`src/rtl/ccm_result_packer_pkg.sv`:
```
// Shared types and constants for the colour-matrix result packer and its FIFO.
package ccm_result_packer_pkg;
   localparam int CCM_RES_W     = 38;
   localparam int CCM_FRAC_BITS = 10;
   localparam int CCM_OUT_W     = 8;

   typedef struct packed {
      logic sof;
      logic eol;
      logic eof;
   } pix_tag_t;
endpackage

```
`src/rtl/ccm_sync_fifo.sv`:
```
// Synchronous first-word-fall-through FIFO; head data is read straight from storage.
module ccm_sync_fifo #(
   parameter int WIDTH = 8,
   parameter int DEPTH = 8
) (
   input  logic                     clk,
   input  logic                     reset,
   input  logic                     wr_en,
   input  logic [WIDTH-1:0]         wr_data,
   input  logic                     rd_en,
   output logic [WIDTH-1:0]         rd_data,
   output logic                     full,
   output logic                     empty,
   output logic [$clog2(DEPTH):0]   count
);
   localparam int AW = $clog2(DEPTH);
   localparam int CW = AW + 1;

   logic [WIDTH-1:0] mem [DEPTH];
   logic [AW-1:0]    wr_ptr;
   logic [AW-1:0]    rd_ptr;
   logic             do_wr;
   logic             do_rd;

   assign full    = (count == CW'(DEPTH));
   assign empty   = (count == '0);
   assign do_rd   = rd_en && !empty;
   // A write into a full FIFO is only accepted when a pop frees a slot in the same cycle.
   assign do_wr   = wr_en && (!full || do_rd);
   assign rd_data = mem[rd_ptr];

   always_ff @(posedge clk) begin
      if (reset) begin
         wr_ptr <= '0;
         rd_ptr <= '0;
         count  <= '0;
      end else begin
         if (do_wr) wr_ptr <= wr_ptr + AW'(1);
         if (do_rd) rd_ptr <= rd_ptr + AW'(1);
         if (do_wr && !do_rd)      count <= count + CW'(1);
         else if (!do_wr && do_rd) count <= count - CW'(1);
      end
   end

   always_ff @(posedge clk) begin
      if (do_wr) mem[wr_ptr] <= wr_data;
   end
endmodule

```
`src/rtl/ccm_result_packer.sv`:
```
// Rounds, shifts and clamps matrix row results to pixel components, tags frame
// position and queues them for a back-pressuring video sink.
module ccm_result_packer
   import ccm_result_packer_pkg::*;
#(
   parameter int FRAC_BITS  = CCM_FRAC_BITS,
   parameter int OUT_W      = CCM_OUT_W,
   parameter int FRAME_W    = 320,
   parameter int FRAME_H    = 240,
   parameter int FIFO_DEPTH = 8
) (
   input  logic                        clk,
   input  logic                        reset,
   input  logic signed [CCM_RES_W-1:0] iA,
   input  logic signed [CCM_RES_W-1:0] iB,
   input  logic signed [CCM_RES_W-1:0] iC,
   input  logic                        iValid,
   output logic [OUT_W-1:0]            oR,
   output logic [OUT_W-1:0]            oG,
   output logic [OUT_W-1:0]            oB,
   output logic                        oValid,
   input  logic                        iReady,
   output logic                        oSof,
   output logic                        oEol,
   output logic                        oEof,
   output logic                        oOverflow,
   output logic                        oFrameDone
);
   localparam int SW = CCM_RES_W + 1;
   localparam int XW = (FRAME_W > 1) ? $clog2(FRAME_W) : 1;
   localparam int YW = (FRAME_H > 1) ? $clog2(FRAME_H) : 1;
   localparam int EW = 3 * OUT_W + 3;
   localparam int CW = $clog2(FIFO_DEPTH) + 1;
   localparam logic signed [SW-1:0] HALF = SW'(1) << (FRAC_BITS - 1);
   localparam logic signed [SW-1:0] MAXV = SW'((1 << OUT_W) - 1);

   function automatic logic signed [SW-1:0] round_shift(input logic signed [CCM_RES_W-1:0] v);
      logic signed [SW-1:0] sum;
      sum = {v[CCM_RES_W-1], v} + HALF;
      return sum >>> FRAC_BITS;
   endfunction

   function automatic logic [OUT_W-1:0] clamp(input logic signed [SW-1:0] s);
      if (s < 0)         return '0;
      else if (s > MAXV) return '1;
      else               return s[OUT_W-1:0];
   endfunction

   logic [XW-1:0]        x;
   logic [YW-1:0]        y;
   pix_tag_t             cur_tag;
   logic                 vld_p0, vld_p1;
   logic signed [SW-1:0] sa_p0, sb_p0, sc_p0;
   pix_tag_t             tag_p0, tag_p1;
   logic [OUT_W-1:0]     r_p1, g_p1, b_p1;
   logic [EW-1:0]        head;
   pix_tag_t             head_tag;
   logic                 fifo_full, fifo_empty, pop;
   logic [CW-1:0]        fifo_count;

   always_comb begin
      cur_tag     = '0;
      cur_tag.sof = (x == '0) && (y == '0);
      cur_tag.eol = (x == XW'(FRAME_W - 1));
      cur_tag.eof = cur_tag.eol && (y == YW'(FRAME_H - 1));
   end

   always_ff @(posedge clk) begin
      if (reset) begin
         vld_p0 <= 1'b0;
         vld_p1 <= 1'b0;
         x      <= '0;
         y      <= '0;
      end else begin
         vld_p0 <= iValid;
         vld_p1 <= vld_p0;
         if (iValid) begin
            if (x == XW'(FRAME_W - 1)) begin
               x <= '0;
               y <= (y == YW'(FRAME_H - 1)) ? '0 : y + YW'(1);
            end else begin
               x <= x + XW'(1);
            end
         end
      end
   end

   // Stage p0: round and shift; stage p1: clamp to the output range.
   always_ff @(posedge clk) begin
      sa_p0  <= round_shift(iA);
      sb_p0  <= round_shift(iB);
      sc_p0  <= round_shift(iC);
      tag_p0 <= cur_tag;
      r_p1   <= clamp(sa_p0);
      g_p1   <= clamp(sb_p0);
      b_p1   <= clamp(sc_p0);
      tag_p1 <= tag_p0;
   end

   ccm_sync_fifo #(.WIDTH(EW), .DEPTH(FIFO_DEPTH)) u_fifo (
      .clk     (clk),
      .reset   (reset),
      .wr_en   (vld_p1),
      .wr_data ({r_p1, g_p1, b_p1, tag_p1}),
      .rd_en   (pop),
      .rd_data (head),
      .full    (fifo_full),
      .empty   (fifo_empty),
      .count   (fifo_count)
   );

   assign oValid   = (fifo_count != '0);
   assign pop      = oValid && iReady;
   assign head_tag = head[2:0];
   // Mask the storage read while empty so idle outputs are a clean zero.
   assign oR   = fifo_empty ? '0 : head[EW-1 -: OUT_W];
   assign oG   = fifo_empty ? '0 : head[EW-1-OUT_W -: OUT_W];
   assign oB   = fifo_empty ? '0 : head[EW-1-2*OUT_W -: OUT_W];
   assign oSof = !fifo_empty && head_tag.sof;
   assign oEol = !fifo_empty && head_tag.eol;
   assign oEof = !fifo_empty && head_tag.eof;

   always_ff @(posedge clk) begin
      if (reset) begin
         oOverflow  <= 1'b0;
         oFrameDone <= 1'b0;
      end else begin
         if (vld_p1 && fifo_full && !pop) oOverflow <= 1'b1;
         oFrameDone <= pop && head_tag.eof;
      end
   end
endmodule

```
`config.mk`:
```
export PLATFORM = asap7
export DESIGN_NAME = ccm_result_packer
export DESIGN_NICKNAME = d
export VERILOG_FILES = /design/src/rtl/ccm_result_packer_pkg.sv /design/src/rtl/ccm_sync_fifo.sv /design/src/rtl/ccm_result_packer.sv
export SDC_FILE = /design/constraint.sdc
export NUM_CORES = 1
export LEC_CHECK = 0
export BUFFER_PORTS_ARGS = -buffer_cell BUFx4_ASAP7_75t_R
export CORE_MARGIN = 1
export CORE_UTILIZATION = 40
export CORNER = WC
export CTS_CLUSTER_DIAMETER = 40
export DETAILED_ROUTE_END_ITERATION = 10
export PLACE_DENSITY_LB_ADDON = 0.15
export SLEW_MARGIN = 0
export SYNTH_ARGS = -nofsm -noshare
export SYNTH_HDL_FRONTEND = slang
export SYNTH_SLANG_ARGS = --single-unit
export TNS_END_PERCENT = 50
```
`constraint.sdc`:
```
# times in ps, capacitances in fF
create_clock -name clk -period 490 [get_ports clk]
set_input_delay 73.5 -clock clk [delete_from_list [all_inputs] [get_ports clk]]
set_output_delay 73.5 -clock clk [all_outputs]
set_load 2 [all_outputs]
```
==> flow_metrics.env, run 1 <==
export IMPL_path_cells="BUFx12f > BUFx12f > BUFx6f > NAND2x1 > OA211x2 > OR3x1 > AND3x2 > BUFx6f"
export IMPL_arrival_ps=523
export IMPL_fin_crit_sh_pct=122
export IMPL_worstPathMaxFanout=8
export IMPL_syn_num_nets=1862
export IMPL_maxCapViolCount=0
export IMPL_cts_buffer_depth=3
export IMPL_status="finished, violations left"
export IMPL_drive_above_1_share_pct=43.3
export IMPL_rsz0062_at_grt="yes"
export IMPL_slew_headroom_pct=55.1
export IMPL_cts_inserted_buffers=22
export IMPL_viasPerCell=7.07
export IMPL_cp_num_buf_inv=4
export IMPL_tightest_slew_ps=144
export IMPL_drtIter0Drc=224
export IMPL_synthCells=1743
export IMPL_max_stage_delay_ps=118
export IMPL_cp_required_ps=417
export IMPL_drc=0
export IMPL_min_period_ps=596
export IMPL_synth_simple_area_share_pct=24.1
export IMPL_synth_seq_cells=367
export IMPL_hold_viol=0
export IMPL_core_region_area_um2=584
export IMPL_tritoncts="done"
export IMPL_synth_compound_area_share_pct=17.3
export IMPL_clkTransAtPathRegs_ps=26
export IMPL_hpwl_mm=3.19
export IMPL_finalNonFillerCells=2132
export IMPL_peakVddDrop_mv=2.86
export IMPL_synth_area_um2=238
export IMPL_htree_levels=1
export IMPL_first_global_vias=13844
export IMPL_clock_sinks=367
export IMPL_vias=15073
export IMPL_critPathLaunchType="flop"
export IMPL_dp_slack_ps=9.34
export IMPL_multi_input_area_um2=114
export IMPL_wl_per_cell_um=2.25
export IMPL_overflow=0
export IMPL_ys_seq_area_share_pct=45.0
export IMPL_final_max_slew_viol_count=0
export IMPL_fin_ws_ps=-106
export IMPL_fillers=2792
export IMPL_end_kind="output pin"
export IMPL_cpMaxStageDelayCell="DFFHQNx3"
export IMPL_fin_worst_skew_ps=15.1
export IMPL_clk_latency_ps=134
export IMPL_ys_flop_type="DFFHQNx1"
export IMPL_synth_xor_area_share_pct=6.52
export IMPL_ant_nets=0
export IMPL_grt_total_usage_pct=8.03
export IMPL_critPathTopFamily="buffers and inverters"
export IMPL_die_h_um=26.4
export IMPL_io_buffers=120
export IMPL_start_util_pct=40.7
export IMPL_hold_class="in -> reg"
export IMPL_final_common_cell="DFFHQNx1"
export IMPL_numPlacedInstances=1973
export IMPL_p_leak_uw=3.66
export IMPL_power_density_nw_per_um2=7740
export IMPL_cts_root_buffer="BUFx8"
export IMPL_num_antenna_cells=0
export IMPL_drt_pass1_iter_count=3
export IMPL_die_width_um=26.4
export IMPL_ys_warn_count=1
export IMPL_finalSetupViolations=28
export IMPL_fp_row_count=89
export IMPL_drt_wl_total_mm=4.80
export IMPL_grt_pass1_wl_mm=7.23
export IMPL_synth_distinct_cells=33
export IMPL_areaGrowthSynthToFinish_pct=15.7
export IMPL_layout_common_cells="364 x DFFHQNx1, 253 x NAND2x1, 155 x INVx1"
export IMPL_grt_max_degree=45
export IMPL_seq_area_um2=107
export IMPL_async_flop_share_pct=0
export IMPL_dieArea_um2=695
export IMPL_ios=148
export IMPL_nNetsFinal=2058
export IMPL_post_synth_cell_area_avg_um2=0.136
export IMPL_fmaxAchievable_mhz=1680
export IMPL_crit_type="reg -> out"
export IMPL_violations="setup timing"
export IMPL_gp_congestion=0.530
export IMPL_synth_comb_area_leader="simple AND/OR/NAND/NOR gates"
export IMPL_synth_fa_ha_area_share_pct=0.0859
==> final cells by class <==
cell class | count | share of cell area [%]
clock buffers | 34 | 3.08
multi-input cells | 1094 | 41.7
flip-flops and latches | 367 | 39.0
well taps | 178 | 1.89
repair buffers | 296 | 11.7
inverters | 158 | 2.55
clock inverters | 5 | 0.133
==> stage by stage <==
step | total power (uW) | utilization (%) | cell area (um2) | hold WS, ps | setup TNS [ps]
after floorplan | 1280 | - | 238 | 62.6 | 0
after global routing | 2190 | 47.1 | 275 | 0.484 | -3297
after CTS | 2070 | 46.4 | 271 | 0.599 | -2889
after detailed placement | 1480 | 43.1 | 251 | 63.0 | 0
after global placement | 1480 | 43.1 | 251 | 63.9 | 0
final | 2130 | 47.1 | 275 | 7.70 | -2736
==> flip-flops by register name, indices dropped and copies added (netlist names), 4 cells and up, named ones only <==
| name | cells |
|---|---|
| b_p1 | 8 |
| g_p1 | 8 |
| r_p1 | 8 |
| sa_p0 | 29 |
| sb_p0 | 29 |
| sc_p0 | 29 |
| u_fifo.count | 4 |
| u_fifo.mem | 216 |
| x | 9 |
| y | 8 |
==> report_power, final <==
group          internal [uW]  switching (uW)
combinational            456             313
sequential               790            39.8
clock                    283             240
total                   1530             593
==> worst min-delay path: cells and delay by family <==
kind,cells,cell delay (ps)
XOR/XNOR,1,39
buffers and inverters,2,51
==> worst paths after layout <==
| check | start | endpoint | slack, ps | depth (start not counted) |
|---|---|---|---|---|
| worst min register to register | tag_p0[0] | tag_p1[0] | 63 | 1 |
| worst min-delay path | iB[22] | sb_p0[12] | 8 | 3 |
| worst max-delay path | flop | oEol | -106 | 8 |
| worst max register to register | u_fifo.count[3] | u_fifo.mem[6][19] | 21 | 7 |
==> cell families after synthesis <==
kind of cell / count (synthesis)
buffers and inverters: 282
AO/OA/AOI/OAI: 370
XOR/XNOR: 96
adder cells (fa/ha/maj): 1
flip-flops: 367
AND/OR/NAND/NOR: 627
==> per-layer routing <==
| metal | wire, um | up-vias | GRT usage (%) |
|---|---|---|---|
| M7 | 0 | - | 0 |
| M6 | 0 | 0 | 0 |
| M5 | 105 | 0 | 1.44 |
| M4 | 283 | 109 | 1.56 |
| M3 | 2330 | 531 | 16.4 |
| M2 | 2080 | 8310 | 19.5 |
| M1 | - | 6123 | - |
==> cells in the mapped netlist (5+ instances only) <==
library cell | number | share of area [%]
XOR2x2 | 55 | 3.7
XNOR2x2 | 34 | 2.3
OR3x1 | 69 | 2.5
AND3x1 | 80 | 2.9
NAND2x1 | 256 | 9.4
OR2x2 | 5 | 0.18
OA211x2 | 110 | 5.4
AND4x2 | 9 | 0.44
AND4x1 | 31 | 1.3
BUFx2 | 93 | 2.9
OA21x2 | 133 | 5.7
BUFx3 | 26 | 0.96
AND5x1 | 10 | 0.49
INVx1 | 158 | 2.9
OR4x1 | 7 | 0.30
OAI21x1 | 6 | 0.29
AND2x2 | 137 | 5.0
AOI21x1 | 113 | 5.5
DFFHQNx1 | 367 | 45
NOR2x1 | 12 | 0.44
==> timing repair <==
action | CTS | global route
hold endpoints to repair | 95 | 1
gates resized for setup | 62 | 68
hold buffers | 99 | 1
endpoints found under the setup margin | 28 | 28
pin swaps | 13 | 26
gates cloned | 6 | 8
setup buffers | 4 | 2
No activity file was read; power rests on OpenSTA's default activity.
==> run 2, diff against run 1 <==
Settings changed: ABC_AREA set to 1.
Clock period 490 ps to 560 ps, I/O delays scaled along.
==> run 2 against run 1 <==
  * The run still ends with setup timing unresolved
  * Worst setup slack improved by 49 ps
  * Critical path depth decreased by 1
  * Synthesized area fell by 0.45%
  * Critical path type unchanged
  * First-iteration DRC count increased by 9.4%
  * Final area down 3.4%
  * Die area fell by 0.42%
  * Combinational power fell by 30%
  * Sequential power fell by 14%
  * Wire length down 0.58%
  * Register-to-register slack improved by 38 ps
==> flow_metrics.env, run 2 <==
export IMPL_ys_top_cells_by_area="DFFHQNx1 45%, NAND2x1 10%, OA21x2 9.8%"
export IMPL_crit_type="reg -> out"
export IMPL_fin_worst_skew_ps=13.4
export IMPL_clk_latency_ps=132
export IMPL_finalSetupViolations=27
export IMPL_nNetsFinal=2003
export IMPL_path_cells="BUFx6f > BUFx12f > AO21x1 > AO21x1 > AO32x1 > NOR2x1 > BUFx6f"
export IMPL_cpMaxStageDelayCell="DFFHQNx3"
export IMPL_synth_most_common_cell="DFFHQNx1"
export IMPL_hpwl_mm=2.99
export IMPL_peakVddDrop_mv=2.33
export IMPL_gp_congestion=0.540
export IMPL_first_global_vias=13821
export IMPL_overflow=0
export IMPL_viasPerCell=7.23
export IMPL_die_width_um=26.3
export IMPL_power_uw=1730
export IMPL_core_region_area_um2=583
export IMPL_seq_area_um2=107
export IMPL_regMostFlops="u_fifo.mem"
export IMPL_ios=148
export IMPL_cp_required_ps=476
export IMPL_fin_setup_tns_ps=-1264
export IMPL_drt_wl_total_mm=4.77
export IMPL_start_util_pct=40.6
export IMPL_drc=0
export IMPL_synth_distinct_cells=28
export IMPL_max_stage_delay_ps=135
export IMPL_maxCapViolCount=0
export IMPL_hold_start="iValid"
export IMPL_layout_common_cells="365 x DFFHQNx1, 277 x NAND2x1, 230 x AO21x1"
export IMPL_p_leak_uw=3.41
export IMPL_min_to="x[5]"
export IMPL_r2r_end="u_fifo.count[3]"
export IMPL_m3_length_mm=2.26
export IMPL_worstRegToRegCells=11
export IMPL_grt_max_degree=55
export IMPL_dieArea_um2=693
export IMPL_htree_levels=1
export IMPL_drive_above_1_share_pct=33.1
export IMPL_ant_nets=0
export IMPL_syn_num_nets=1852
export IMPL_fin_crit_sh_pct=110
export IMPL_wl_m2_mm=2.10
export IMPL_async_flop_share_pct=0
export IMPL_status="finished, violations left"
export IMPL_ys_flop_type="DFFHQNx1"
export IMPL_hold_path_cell_count=3
export IMPL_violations="setup timing"
export IMPL_wl_per_cell_um=2.30
export IMPL_grt_total_usage_pct=8.12
export IMPL_rsz0062_at_grt="yes"
export IMPL_fin_ws_ps=-57.4
export IMPL_synth_seq_cells=367
export IMPL_arrival_ps=533
export IMPL_num_antenna_cells=0
export IMPL_worstPathMaxFanout=14
export IMPL_vias=15011
export IMPL_drtIter0Drc=245
export IMPL_ys_warn_count=1
export IMPL_slew_headroom_pct=39.4
export IMPL_holdWs_ps=7.65
export IMPL_cts_root_buffer="BUFx8"
export IMPL_end_kind="output pin"
export IMPL_ys_seq_area_share_pct=45.2
export IMPL_largest_reg_flops=216
export IMPL_clkTransAtPathRegs_ps=23
export IMPL_yosysTopAreaCellShare_pct=45.2
export IMPL_dr_wl_m4_um=327
export IMPL_cts_inserted_buffers=22
export IMPL_areaGrowthSynthToFinish_pct=12.2
export IMPL_reg2reg_from="u_fifo.count[2]"
export IMPL_final_common_cell="DFFHQNx1"
export IMPL_fmaxAchievable_mhz=1620
export IMPL_fp_row_count=89
export IMPL_tightest_slew_ps=194
export IMPL_min_period_ps=617
export IMPL_synth_area_um2=237
export IMPL_tritoncts="done"
export IMPL_critPathLaunchType="flop"
export IMPL_cts_buffer_depth=3
export IMPL_dp_slack_ps=63.7
export IMPL_final_max_slew_viol_count=0
export IMPL_power_density_nw_per_um2=6530
export IMPL_reg2reg_slack_ps=59
export IMPL_multi_input_area_um2=116
export IMPL_synth_common_cells="367 x DFFHQNx1, 277 x NAND2x1, 230 x AO21x1"
export IMPL_hold_class="in -> reg"
export IMPL_yosysTopAreaCell="DFFHQNx1"
export IMPL_grt_pass1_wl_mm=7.35
export IMPL_synthCells=1733
export IMPL_hold_viol=0
export IMPL_post_synth_cell_area_avg_um2=0.136
export IMPL_io_buffers=120
export IMPL_clock_sinks=367
export IMPL_die_h_um=26.3
export IMPL_fillers=2776
export IMPL_drt_pass1_iter_count=4
[run 2: worst max path at each step]
| stage | to | slack (ps) | cells after the start |
|---|---|---|---|
| finish | oR[2] | -57 | 7 |
| global route | oEof | -76 | 8 |
| CTS | oEof | -60 | 8 |
| detailed placement | u_fifo.count[3] | 64 | 11 |
| global placement | u_fifo.count[3] | 64 | 11 |
| floorplan | u_fifo.count[3] | 66 | 11 |
[run 2: timing repair]
action / 4_1_cts / 5_1_grt
gates resized for setup: 46 / 24
hold buffers: 60 / 5
gates cloned: 2 / 1
endpoints found under the setup margin: 27 / 27
setup buffers: 3 / 1
endpoints found under the hold margin: 61 / 5
pin swaps: 4 / 4
[run 2: logic make-up (layout without fill, tap and decap cells)]
kind of cell / count (synthesis) / count (layout) / share of synthesized area (%)
DFF: 367 / 367 / 45.2
adders and majority gates: 1 / 1 / 0.0863
buffers and inverters: 195 / 361 / 5.76
and+or+nand+nor: 566 / 566 / 22.0
xor gates and xnor gates: 75 / 75 / 5.09
AOI/OAI and AO/OA: 529 / 529 / 21.9
[run 2: stage by stage]
step           util (%)  cells  instance area [um2]
2_1_floorplan         -   1733                  237
3_3_place_gp       42.6   1966                  248
3_5_place_dp       42.6   1966                  248
4_1_cts            45.3   2070                  264
5_1_grt            45.6   2077                  265
6_report           45.6   2077                  265
[run 2: report_power, final]
group / switching [uW] / internal (uW) / total, uW
Sequential: 31.1 / 682 / 714
Clock: 210 / 271 / 481
Combinational: 249 / 288 / 539
Total: 490 / 1240 / 1730
[run 2: layer usage]
metal	vias up	global-route usage [%]	share of wire (%)
M3	614	16.5	47
M6	0	0	0
M7	-	0	0
M4	83	1.51	6.9
M1	6109	-	-
M2	8205	20.0	44
M5	0	1.36	1.8
[run 2: layout make-up]
cell class	instances	share of cell area [%]
Sequential cell	367	40.3
Multi-Input combinational cell	1171	43.7
Inverter	98	1.66
Timing Repair Buffer	224	8.72
Clock buffer	35	3.45
Tap cell	178	1.96
Clock inverter	4	0.214
[run 2: worst max-delay path: cells and delay by family (launching register included)]
kind	cells	cell delay, ps
simple gates	1	31
flops	1	135
compound gates	3	111
buf+inv	3	118
==> run 3, diff against run 2 <==
Settings changed: CTS_BUF_LIST set to BUFx16f_ASAP7_75t_R, SLEW_MARGIN 0 to not set.
==> run 3 against run 2 <==
  * Via count is 2.0% lower
  * Worst setup slack better by 28 ps
  * Clock skew is 3.5 ps lower
  * Sequential power hardly changed
  * Register-to-register slack better by 2 ps
  * Hold slack better by 6.8 ps
  * Count of clock-buffer cells in the layout is 10 lower
  * Sequential share of layout area is 0.83 points higher
  * Cell count is 3.1% lower
  * First-iteration DRC count is 9.4% higher
  * The run still ends with setup timing unresolved
  * Non-clock buffer count is 65 lower
  * Largest cell class unchanged
==> flow_metrics.env, run 3 (synthesized netlist as in run 2, its figures left out) <==
export IMPL_layout_common_cells="365 x DFFHQNx1, 277 x NAND2x1, 230 x AO21x1"
export IMPL_arrival_ps=505
export IMPL_hold_viol=0
export IMPL_areaGrowthSynthToFinish_pct=9.95
export IMPL_crit_type="reg -> out"
export IMPL_slew_headroom_pct=37.5
export IMPL_fin_worst_skew_ps=9.89
export IMPL_fp_row_count=89
export IMPL_drt_wl_total_mm=4.73
export IMPL_grt_pass1_wl_mm=7.28
export IMPL_pwr_share_comb_pct=31.2
export IMPL_fillers=2786
export IMPL_fin_crit_sh_pct=105
export IMPL_netSwitchingPower_uw=490
export IMPL_overflow=0
export IMPL_fin_ws_ps=-29.1
export IMPL_cts_root_buffer="BUFx16f"
export IMPL_fin_setup_tns_ps=-489
export IMPL_cp_required_ps=476
export IMPL_grt_total_usage_pct=8.06
export IMPL_die_h_um=26.3
export IMPL_cts_inserted_buffers=22
export IMPL_drc=0
export IMPL_maxCapViolCount=0
export IMPL_seq_area_um2=107
export IMPL_finalSetupViolations=27
export IMPL_multi_input_area_um2=116
export IMPL_grt_max_degree=55
export IMPL_io_buffers=120
export IMPL_power_density_nw_per_um2=6550
export IMPL_m4_usage_pct=1.59
export IMPL_fmaxAchievable_mhz=1700
export IMPL_first_global_vias=13571
export IMPL_clkTransAtPathRegs_ps=22
export IMPL_final_util_pct=44.6
export IMPL_ant_nets=0
export IMPL_clk_latency_ps=103
export IMPL_worstPathMaxFanout=14
export IMPL_critPathLaunchType="flop"
export IMPL_nNetsFinal=1938
export IMPL_num_antenna_cells=0
export IMPL_clock_sinks=367
export IMPL_status="finished, violations left"
export IMPL_final_max_slew_viol_count=0
export IMPL_gr_max_usage_layer="M2"
export IMPL_vias=14717
export IMPL_drt_pass1_iter_count=3
export IMPL_violations="setup timing"
export IMPL_start_util_pct=40.6
export IMPL_p_leak_uw=3.34
export IMPL_tritoncts="done"
export IMPL_p_sw_share_pct=28.7
export IMPL_wl_per_cell_um=2.35
export IMPL_htree_levels=1
export IMPL_hold_class="in -> reg"
export IMPL_cts_buffer_depth=3
export IMPL_ios=148
export IMPL_gp_congestion=0.540
export IMPL_tightest_slew_ps=200
export IMPL_gr_usage_m2_pct=19.9
export IMPL_core_region_area_um2=583
export IMPL_drtIter0Drc=268
export IMPL_cts_hold_buf=0
export IMPL_final_common_cell="DFFHQNx1"
export IMPL_die_width_um=26.3
export IMPL_viasPerCell=7.31
export IMPL_dieArea_um2=693
export IMPL_min_period_ps=589
export IMPL_regMostFlops="u_fifo.mem"
export IMPL_peakVddDrop_mv=2.16
export IMPL_drive_above_1_share_pct=30.5
export IMPL_internal_power_uw=1210
export IMPL_largest_reg_flops=216
export IMPL_hpwl_mm=2.99
export IMPL_rsz0062_at_grt="yes"
export IMPL_power_frac_seq_pct=41.9
export IMPL_end_kind="output pin"
export IMPL_p_clk_share_pct=26.8
export IMPL_grtUsagem3_pct=16.3
==> run 3: cell count changes in the layout (fill, tap and decap cells not counted) <==
cell | previous run | this run
BUFx2 | 76 | 7
INVx1 | 96 | 100
BUFx4f | 7 | 5
BUFx10 | 6 | 2
BUFx16f | 21 | 26
BUFx24 | 2 | 0
BUFx8 | 3 | 0
INVx2 | 0 | 6
==> run 3: layer usage <==
metal / routed length, um / up-vias
M7: 0 / -
M6: 0 / 0
M5: 84 / 0
M4: 325 / 82
M3: 2230 / 582
M2: 2090 / 8074
M1: - / 5979
==> run 3: metrics by stage <==
step / setup WS, ps / cells / hold WS [ps] / area, um2 / power (uW)
after floorplan: 65.5 / 1733 / 62.6 / 237 / 1070
after global placement: 64.4 / 1966 / 63.8 / 248 / 1220
after detailed placement: 63.7 / 1966 / 63.7 / 248 / 1220
after CTS: -31.1 / 2010 / 9.62 / 259 / 1700
after global routing: -44.1 / 2012 / 10.5 / 260 / 1760
final: -29.1 / 2012 / 14.5 / 260 / 1700
==> run 3: layout make-up <==
| cell class | count | share of cell area [%] |
|---|---|---|
| sequential | 367 | 41.2 |
| inverter | 98 | 1.69 |
| tap | 178 | 2.00 |
| clock buffer | 25 | 3.08 |
| clock inverter | 14 | 0.420 |
| timing repair buffer | 159 | 7.08 |
| multi-input combinational | 1171 | 44.6 |
==> run 3: worst paths after layout <==
check / cells after the start / start / to / slack [ps]
min: 2 / reset / y[7] / 14
max: 7 / flop / oR[2] / -29
max reg2reg: 11 / u_fifo.count[2] / u_fifo.count[3] / 61
min reg2reg: 1 / tag_p0[1] / tag_p1[1] / 58
==> run 3: timing repair <==
action	4_1_cts	5_1_grt
resized for setup	46	24
gates cloned	2	1
setup buffers	3	1
setup endpoints to repair	27	27
pin swaps	4	4
==> run 3: power groups by stage <==
| stage | Clock (uW) | Sequential [uW] | Combinational, uW |
|---|---|---|---|
| 6_report | 457 | 714 | 532 |
| 5_1_grt | 484 | 716 | 558 |
| 4_1_cts | 465 | 714 | 520 |
| 3_5_place_dp | 0 | 732 | 490 |
| 3_3_place_gp | 0 | 732 | 489 |
| 2_1_floorplan | 0 | 727 | 342 |
==> run 3: critical path, stage by stage (launching register included) <==
cell	delay, ps
DFFHQNx3	134
BUFx6f	51
BUFx12f	33
AO21x1	34
AO21x1	32
AO32x1	45
NOR2x1	31
BUFx6f	34
